$ cat config.mk
export PLATFORM = asap7
export DESIGN_NAME = cart_mem_arbiter_flat
export DESIGN_NICKNAME = d
export VERILOG_FILES = /design/src/rtl/cart_mem_arbiter_if.sv /design/src/rtl/cart_mem_arbiter.sv /design/src/flat_wrapper.sv
export SDC_FILE = /design/constraint.sdc
export NUM_CORES = 1
export LEC_CHECK = 0
export ABC_AREA = 0
export BUFFER_PORTS_ARGS = -buffer_cell BUFx4_ASAP7_75t_R
export CORE_MARGIN = 1.2
export CORE_UTILIZATION = 40
export CORNER = BC
export DETAILED_ROUTE_END_ITERATION = 8
export PLACE_DENSITY = 0.87
export SLEW_MARGIN = 20
export SYNTH_ARGS = -nofsm -noshare
export SYNTH_HDL_FRONTEND = slang
export SYNTH_SLANG_ARGS = --single-unit
$ cat constraint.sdc
# times in ps, capacitances in fF
create_clock -name clk -period 230 [get_ports clk]
set_input_delay 46 -clock clk [delete_from_list [all_inputs] [get_ports clk]]
set_output_delay 46 -clock clk [all_outputs]
set_load 5 [all_outputs]
$ cat src/rtl/cart_mem_arbiter_if.sv
// Bundle of CPU/PPU read ports, loader write port and the shared RAM port
// around cart_mem_arbiter; slave is the arbiter's view, master the surroundings.
interface cart_mem_arbiter_if;
    localparam int unsigned AW     = 16;
    localparam int unsigned DW     = 8;
    localparam int unsigned PPU_AW = 14;

    logic              cpu_req;
    logic [AW-1:0]     cpu_addr;
    logic              cpu_gnt;
    logic              cpu_rvalid;
    logic [DW-1:0]     cpu_rdata;

    logic              ppu_req;
    logic [PPU_AW-1:0] ppu_addr;
    logic              ppu_gnt;
    logic              ppu_rvalid;
    logic [DW-1:0]     ppu_rdata;

    logic              load_req;
    logic              load_ack;
    logic              ldr_wren;
    logic [AW-1:0]     ldr_addr;
    logic [DW-1:0]     ldr_wdata;
    logic [AW-1:0]     ldr_count;
    logic              cpu_hold;

    logic [AW-1:0]     mem_addr;
    logic [DW-1:0]     mem_wdata;
    logic              mem_rden;
    logic              mem_wren;
    logic [DW-1:0]     mem_rdata;

    modport slave (
        input  cpu_req, cpu_addr, ppu_req, ppu_addr,
        input  load_req, ldr_wren, ldr_addr, ldr_wdata, mem_rdata,
        output cpu_gnt, cpu_rvalid, cpu_rdata, ppu_gnt, ppu_rvalid, ppu_rdata,
        output load_ack, ldr_count, cpu_hold,
        output mem_addr, mem_wdata, mem_rden, mem_wren
    );

    modport master (
        output cpu_req, cpu_addr, ppu_req, ppu_addr,
        output load_req, ldr_wren, ldr_addr, ldr_wdata, mem_rdata,
        input  cpu_gnt, cpu_rvalid, cpu_rdata, ppu_gnt, ppu_rvalid, ppu_rdata,
        input  load_ack, ldr_count, cpu_hold,
        input  mem_addr, mem_wdata, mem_rden, mem_wren
    );
endinterface

$ cat src/rtl/cart_mem_arbiter.sv
// Owns the single cartridge RAM port: round-robin CPU/PPU reads in RUN,
// exclusive loader writes in LOAD, with a one-cycle DRAIN between them.
module cart_mem_arbiter #(
    parameter logic [15:0] PRG_BASE = 16'h0000,
    parameter logic [15:0] CHR_BASE = 16'h8000
) (
    input logic               clk,
    input logic               reset,
    cart_mem_arbiter_if.slave bus
);
    localparam int unsigned AW = 16;
    localparam int unsigned DW = 8;

    typedef enum logic [1:0] {RUN, DRAIN, LOAD} state_t;

    state_t        state;
    state_t        state_nxt;
    logic          last_ppu;
    logic          cpu_sel;
    logic          ppu_sel;
    logic          cpu_map;
    logic          ppu_map;
    logic          rden;
    logic          wren;
    logic [AW-1:0] addr;
    logic [DW-1:0] wdata;
    logic          cpu_rvalid_q;
    logic          ppu_rvalid_q;
    logic          cpu_rd_q;
    logic          ppu_rd_q;
    logic [AW-1:0] ldr_count_q;

    // Next state, arbitration and RAM port; everything is forced idle while reset is high
    always_comb begin
        state_nxt = state;
        cpu_sel   = 1'b0;
        ppu_sel   = 1'b0;
        rden      = 1'b0;
        wren      = 1'b0;
        addr      = '0;
        wdata     = '0;
        cpu_map   = bus.cpu_addr[15];
        ppu_map   = ~bus.ppu_addr[13];
        case (state)
            RUN: begin
                if (bus.load_req) begin
                    state_nxt = DRAIN;
                end else begin
                    cpu_sel = bus.cpu_req & (~bus.ppu_req | last_ppu);
                    ppu_sel = bus.ppu_req & ~cpu_sel;
                    if (cpu_sel) begin
                        addr = PRG_BASE + AW'({1'b0, bus.cpu_addr[14:0]});
                        rden = cpu_map;
                    end else if (ppu_sel) begin
                        addr = CHR_BASE + AW'(bus.ppu_addr[12:0]);
                        rden = ppu_map;
                    end
                end
            end
            DRAIN: state_nxt = LOAD;
            LOAD: begin
                wren  = bus.ldr_wren;
                addr  = bus.ldr_addr;
                wdata = bus.ldr_wdata;
                if (!bus.load_req) state_nxt = RUN;
            end
            default: state_nxt = RUN;
        endcase
        if (reset) begin
            cpu_sel = 1'b0;
            ppu_sel = 1'b0;
            rden    = 1'b0;
            wren    = 1'b0;
        end
    end

    always_ff @(posedge clk) begin
        if (reset) begin
            state        <= RUN;
            last_ppu     <= 1'b1;
            cpu_rvalid_q <= 1'b0;
            ppu_rvalid_q <= 1'b0;
            cpu_rd_q     <= 1'b0;
            ppu_rd_q     <= 1'b0;
            ldr_count_q  <= '0;
        end else begin
            state        <= state_nxt;
            cpu_rvalid_q <= cpu_sel;
            ppu_rvalid_q <= ppu_sel;
            cpu_rd_q     <= cpu_sel & cpu_map;
            ppu_rd_q     <= ppu_sel & ppu_map;
            if (cpu_sel)      last_ppu <= 1'b0;
            else if (ppu_sel) last_ppu <= 1'b1;
            if (state == DRAIN) ldr_count_q <= '0;
            else if (wren)      ldr_count_q <= ldr_count_q + AW'(1);
        end
    end

    assign bus.cpu_gnt    = cpu_sel;
    assign bus.ppu_gnt    = ppu_sel;
    assign bus.cpu_rvalid = cpu_rvalid_q;
    assign bus.ppu_rvalid = ppu_rvalid_q;
    // RAM data lands in the rvalid cycle; unmapped reads return zero
    assign bus.cpu_rdata  = cpu_rd_q ? bus.mem_rdata : DW'(0);
    assign bus.ppu_rdata  = ppu_rd_q ? bus.mem_rdata : DW'(0);
    assign bus.load_ack   = (state == LOAD);
    assign bus.cpu_hold   = (state != RUN);
    assign bus.ldr_count  = ldr_count_q;
    assign bus.mem_addr   = addr;
    assign bus.mem_wdata  = wdata;
    assign bus.mem_rden   = rden;
    assign bus.mem_wren   = wren;
endmodule

$ cat src/flat_wrapper.sv
// flat-port wrapper written by rule: the top's interface ports become plain ports
module cart_mem_arbiter_flat 
#(
    parameter logic [15:0] PRG_BASE = 16'h0000,
    parameter logic [15:0] CHR_BASE = 16'h8000
)
  (clk, reset, bus_cpu_req, bus_cpu_addr, bus_ppu_req, bus_ppu_addr, bus_load_req, bus_ldr_wren, bus_ldr_addr, bus_ldr_wdata, bus_mem_rdata, bus_cpu_gnt, bus_cpu_rvalid, bus_cpu_rdata, bus_ppu_gnt, bus_ppu_rvalid, bus_ppu_rdata, bus_load_ack, bus_ldr_count, bus_cpu_hold, bus_mem_addr, bus_mem_wdata, bus_mem_rden, bus_mem_wren);
  cart_mem_arbiter_if bus_i ();
  input logic clk;
  input logic reset;
  input wire logic [$bits(bus_i.cpu_req)-1:0] bus_cpu_req;
  input wire logic [$bits(bus_i.cpu_addr)-1:0] bus_cpu_addr;
  input wire logic [$bits(bus_i.ppu_req)-1:0] bus_ppu_req;
  input wire logic [$bits(bus_i.ppu_addr)-1:0] bus_ppu_addr;
  input wire logic [$bits(bus_i.load_req)-1:0] bus_load_req;
  input wire logic [$bits(bus_i.ldr_wren)-1:0] bus_ldr_wren;
  input wire logic [$bits(bus_i.ldr_addr)-1:0] bus_ldr_addr;
  input wire logic [$bits(bus_i.ldr_wdata)-1:0] bus_ldr_wdata;
  input wire logic [$bits(bus_i.mem_rdata)-1:0] bus_mem_rdata;
  output wire logic [$bits(bus_i.cpu_gnt)-1:0] bus_cpu_gnt;
  output wire logic [$bits(bus_i.cpu_rvalid)-1:0] bus_cpu_rvalid;
  output wire logic [$bits(bus_i.cpu_rdata)-1:0] bus_cpu_rdata;
  output wire logic [$bits(bus_i.ppu_gnt)-1:0] bus_ppu_gnt;
  output wire logic [$bits(bus_i.ppu_rvalid)-1:0] bus_ppu_rvalid;
  output wire logic [$bits(bus_i.ppu_rdata)-1:0] bus_ppu_rdata;
  output wire logic [$bits(bus_i.load_ack)-1:0] bus_load_ack;
  output wire logic [$bits(bus_i.ldr_count)-1:0] bus_ldr_count;
  output wire logic [$bits(bus_i.cpu_hold)-1:0] bus_cpu_hold;
  output wire logic [$bits(bus_i.mem_addr)-1:0] bus_mem_addr;
  output wire logic [$bits(bus_i.mem_wdata)-1:0] bus_mem_wdata;
  output wire logic [$bits(bus_i.mem_rden)-1:0] bus_mem_rden;
  output wire logic [$bits(bus_i.mem_wren)-1:0] bus_mem_wren;
  assign bus_i.cpu_req = bus_cpu_req;
  assign bus_i.cpu_addr = bus_cpu_addr;
  assign bus_i.ppu_req = bus_ppu_req;
  assign bus_i.ppu_addr = bus_ppu_addr;
  assign bus_i.load_req = bus_load_req;
  assign bus_i.ldr_wren = bus_ldr_wren;
  assign bus_i.ldr_addr = bus_ldr_addr;
  assign bus_i.ldr_wdata = bus_ldr_wdata;
  assign bus_i.mem_rdata = bus_mem_rdata;
  assign bus_cpu_gnt = bus_i.cpu_gnt;
  assign bus_cpu_rvalid = bus_i.cpu_rvalid;
  assign bus_cpu_rdata = bus_i.cpu_rdata;
  assign bus_ppu_gnt = bus_i.ppu_gnt;
  assign bus_ppu_rvalid = bus_i.ppu_rvalid;
  assign bus_ppu_rdata = bus_i.ppu_rdata;
  assign bus_load_ack = bus_i.load_ack;
  assign bus_ldr_count = bus_i.ldr_count;
  assign bus_cpu_hold = bus_i.cpu_hold;
  assign bus_mem_addr = bus_i.mem_addr;
  assign bus_mem_wdata = bus_i.mem_wdata;
  assign bus_mem_rden = bus_i.mem_rden;
  assign bus_mem_wren = bus_i.mem_wren;
  cart_mem_arbiter #(.PRG_BASE(PRG_BASE), .CHR_BASE(CHR_BASE)) u_core (.clk(clk), .reset(reset), .bus(bus_i));
endmodule
Word level (Yosys, flattened, before mapping)
Cells that the tools add are included.
- register bits: 23
- bits of input ports: 68
- output and inout bits: 64
- add/sub/neg operators: 2
- equality and inequality tests: 4
- mux-type cells: 25
- bitwise gates (word level): 8
- reduce and logical (&&, ||, !) cells: 5
- operators with widths (kind ; number):
    16-bit 2-to-1 mux ; 3
    16-bit one-hot mux with 2 select lines ; 1
    8-bit 2-to-1 mux ; 3
    16-bit by 1-bit adder with 16-bit output (second input constant) ; 1
    16-bit by 13-bit adder with 16-bit output (first input constant) ; 1
    1-bit 2-to-1 mux ; 15
    2-bit one-hot mux with 3 select lines ; 1
    1-bit bitwise AND ; 4
    2-bit 2-to-1 mux ; 2
    2-bit != test (second input constant) ; 2
    2-bit nonzero test ; 2
    1-bit NOT ; 3
    2-bit by 1-bit equality test with 1-bit output (second input constant) ; 1
    2-bit equality test (second input constant) ; 1
    2-bit zero test ; 1
    2-bit AND reduction ; 1
    2-bit OR reduction ; 1
    1-bit OR ; 1

Logic depth before layout (Yosys ltp)
- depth after elaboration: 10
- gate-level depth with buffers: 6

Worst setup path after synthesis
OpenSTA, ideal clock, no wires.
- path kind: flip-flop to output port
- start: register u_core.state[0]
- end: output port bus_mem_rden
- arrival time: 170.1 ps
- path slack: 13.9 ps
- cell stages (with the launch flop): 5
- buffers on the path: 1
- path through: DFFHQNx1 -> BUFx2 -> AND5x1 -> AND2x2 -> AO32x1
- cells in the longest elaborated chain, start to end: 3
- RTL lines (element ; RTL line ; source):
    start: declaration ; cart_mem_arbiter.sv:16 ; state_t state;
    start signal: assignment ; cart_mem_arbiter.sv:87 ; state <= state_nxt;
    2-bit zero test ; cart_mem_arbiter.sv:44 ; case (state)
    1-bit 2-to-1 mux ; cart_mem_arbiter.sv:44 ;
    1-bit 2-to-1 mux ; cart_mem_arbiter.sv:69 ; if (reset) begin
    end: declaration ; flat_wrapper.sv:31 ; output wire logic [$bits(bus_i.mem_rden)-1:0] bus_mem_rden;
No other way between the ends.

Final worst setup path
- start: register u_core.last_ppu
- end: output port bus_ppu_gnt
- cells in the longest elaborated chain, start to end: 7
- RTL lines (element ; RTL line ; source):
    start: declaration ; cart_mem_arbiter.sv:18 ; logic last_ppu;
    start signal: assignment ; cart_mem_arbiter.sv:80 ; last_ppu <= 1'b1;
    start signal: assignment ; cart_mem_arbiter.sv:92 ; if (cpu_sel) last_ppu <= 1'b0;
    start signal: assignment ; cart_mem_arbiter.sv:93 ; else if (ppu_sel) last_ppu <= 1'b1;
    1-bit OR ; cart_mem_arbiter.sv:49 ; cpu_sel = bus.cpu_req & (~bus.ppu_req | last_ppu);
    1-bit bitwise AND ; cart_mem_arbiter.sv:49 ;
    1-bit NOT ; cart_mem_arbiter.sv:50 ; ppu_sel = bus.ppu_req & ~cpu_sel;
    1-bit bitwise AND ; cart_mem_arbiter.sv:50 ;
    1-bit 2-to-1 mux ; cart_mem_arbiter.sv:46 ; if (bus.load_req) begin
    1-bit 2-to-1 mux ; cart_mem_arbiter.sv:44 ;
    1-bit 2-to-1 mux ; cart_mem_arbiter.sv:69 ;
    end: declaration ; flat_wrapper.sv:23 ; output wire logic [$bits(bus_i.ppu_gnt)-1:0] bus_ppu_gnt;
No other way between the ends.

==> impl_results.md <==
* Leakage at between 20 and 30 nW
* Remaining antenna violation count at 0
* Most common library cells after synthesis: 28 x INVx1, 25 x AND2x2, 23 x DFFHQNx1
* Worst hold slack at ~25 ps
* Crit-path slowest cell: DFFHQNx1
* WL M3 at between 300 and 400 µm
* Area fraction of the dominant cell type after synthesis at 0.3026
* Global-route wire length before repair at 1120 µm
* Least-Margin Pin Slew at 51.07 ps
* # port buffers at 131
* Sequential element share of the synthesized area at 0.3026
* Share of cells above drive strength 1 at 0.6375
* Crit Path Category: flip-flop to primary output
* Fin crit period at 233.3 ps
* Layout area overhead at 75.00%
* TritonRoute pass-1 iters at 4
* Final number of hold-violating endpoints at 0
* Via/cell ratio at between 6 and 7
* Final wirelength at slightly above 700 µm
* Hold path start: bus_cpu_addr[15]
* Core Region at 53.93 µm²
* Post-Syn Instances at 185
* M4 wire len at a little under 80 µm
* Placed cell count at approximately 370
* FF-to-FF End: u_core.bus.ldr_count[14]
* IO Count at between 100 and 150
* Final Power at about 0.38 mW
* Total number of vias at between 2000 and 2500
* DRC violations left at 0
* Number of core rows at 27
* Worst Hold End: u_core.cpu_rd_q
* DR WL/cell at roughly 1.9 µm
* Clk slew on worst S/H paths at between 20 and 30 ps
* Final worst-path cycle share at 1.014
* HPWL Detailed at 589.2 µm
* Full die area at roughly 97 µm²
* Pre-CTS setup slack at between 6 and 7 ps
* Most frequent cell after synthesis: INVx1
* Inserted Clock Buffers at 3
* Mapped Area at roughly 22 µm²
* Flop and latch count out of synthesis at 23
* Post-synth cell types at 25
* Final core utilization at 0.7191
* Max cap viols at 0
* Non-Filler Instances at about 370
* Final Setup Violations at 15
* Chip width at 9.843 µm
* Worst skew pair latency at 35 ps
* Max Clock Freq at roughly 4300 MHz
* Ranking of synthesized cells by area: DFFHQNx1 30%, AO222x2 10%, AND2x2 9.9%
* All-Layer GR Usage at 0.08877
* Max_slew headroom at 0.8404
* Clk root buf: BUFx2
* # nets final at around 390
* Worst Path Arrival at between 150 and 200 ps
* Largest net degree at the start of global routing at 21
* Critical path origin: u_core.last_ppu
* Outcome: finished, violations left
* Vias in the first global route at between 2000 and 2500
* Synth area leader: DFFHQNx1
* WHS Path Cells at 2
* Global-route congestion overflow total at 0
* Starting density of the core at 0.4109
* Worst Clk Skew at about 2.7 ps
* Routability cong. at 0.6152
* Synth Net Count at around 250
* Filler cells at ~280
* Wire length on M2 at about 240 µm
* CP Launch Type: flip-flop
* Worst r2r path cells at 6
* Crit path cell chain: OA21x2 -> AND4x2 -> BUFx3 -> AND2x2 -> BUFx4
* Hold crit path type: input port to flip-flop
* Ys flop type: DFFHQNx1
* Chip Height at roughly 9.8 µm
* Number of diodes at 0
* DR iter-0 viols at 66
* VDD IR max at 3.252 mV
* CTS max path bufs at 2
* Failing checks: negative setup slack
* PD cells at about 10000 nW/µm²
* CP peak stage delay at ~47 ps
* Worst setup EP type: primary output
* CTS HTree Levels at 1
* Final worst slack at -3.318 ps
* RSZ-0062 raised after global routing: yes
* Final Max Tran Viols at 0
* Max FO, Critical Path at 4
* WP data required at 184 ps
* R2R Setup Slk at ~15 ps
* Yosys warns at 1
* Reg2Reg Launch Point: u_core.state[0]
* Post-synthesis async set-or-reset flop share at 0
* Avg Inst Size Synth at between 0.1 and 0.15 µm²
* CTS sink cnt at 23
* CTS tree: done
-- worst max path at each step --
stage,end,slack (ps),cells after the start
floorplan,bus_mem_rden,14,4
global placement,bus_mem_addr[10],8,6
detailed placement,bus_mem_addr[10],7,6
CTS,bus_ppu_gnt,-3,5
global route,bus_ppu_gnt,-10,5
finish,bus_ppu_gnt,-3,5
-- layout make-up --
class	count	area [µm²]	share of cell area
Clock buffer	4	0.2916	0.007519
Inverter	28	1.239	0.03195
Multi-Input combinational cell	120	13.36	0.3444
Timing Repair Buffer	145	15.60	0.4023
Sequential cell	23	6.721	0.1733
Tap cell	54	1.575	0.04060
-- through the flow --
stage	setup TNS, ps	area [µm²]
floorplan	0	22.16
global placement	0	37.03
detailed placement	0	37.03
CTS	-17.97	38.43
global route	-110.8	38.78
finish	-19.61	38.78
-- state kept, by name, summed over array words and instances (netlist names) --
| register | count |
|---|---|
| u_core.bus.ldr_count | 16 |
| u_core.state | 2 |
| u_core.bus.cpu_rvalid | 1 |
| u_core.bus.ppu_rvalid | 1 |
| u_core.cpu_rd_q | 1 |
| u_core.last_ppu | 1 |
| u_core.ppu_rd_q | 1 |
-- cell usage in the layout (no fill, tap or decap), types with 3 or more instances in the layout --
cell,instances
BUFx4,114
INVx1,27
AND2x2,25
DFFHQNx1,22
BUFx6f,21
AND3x1,16
AO222x2,13
OAI21x1,10
BUFx3,9
OR3x1,7
OR5x1,7
NAND2x1,5
OA21x2,5
AO21x1,4
OR4x1,4
BUFx2,4
AND4x1,3
AO32x1,3
OA211x2,3
NOR3x1,3
-- metal layers --
metal  global-route usage  share of wire  vias up
M1                      -              -      942
M2                 0.1785           0.34     1181
M3                 0.1684           0.44      206
M4                0.03394           0.11       96
M5                0.05462           0.11        0
M6                      0              0        0
M7                      0              0        -
-- worst max-delay path, delay by kind of cell (launching register included) --
kind                   cells  cell delay, ps
DFF                        1              47
buffers and inverters      2              38
AOI/OAI and AO/OA          1              20
and+or+nand+nor            2              46
-- timing repair --
item                                   4_1_cts  5_1_grt
endpoints found under the hold margin        0        0
setup endpoints to repair                   17       19
cloned                                       1        0
setup buffers                                1        2
pin swaps                                   16        1
hold buffers                                 0        0
resized for setup                           36        8
-- power by group --
part | internal (mW) | leakage [nW] | total, mW | switching (mW)
clock | 0.0234 | 0.174 | 0.0685 | 0.0451
combinational | 0.0913 | 23.7 | 0.155 | 0.0634
sequential | 0.153 | 3.80 | 0.155 | 0.00234
-- logic make-up (layout without fill, tap and decap cells) --
| group | after synthesis | after routing | share of synthesized area |
|---|---|---|---|
| flip-flops | 23 | 23 | 0.3026 |
| AO/OA/AOI/OAI | 41 | 41 | 0.2487 |
| XOR/XNOR | 2 | 2 | 0.01447 |
| buffers and inverters | 42 | 177 | 0.1033 |
| AND/OR/NAND/NOR | 77 | 77 | 0.3309 |
Note: power is estimated with default switching activity, not from simulation.
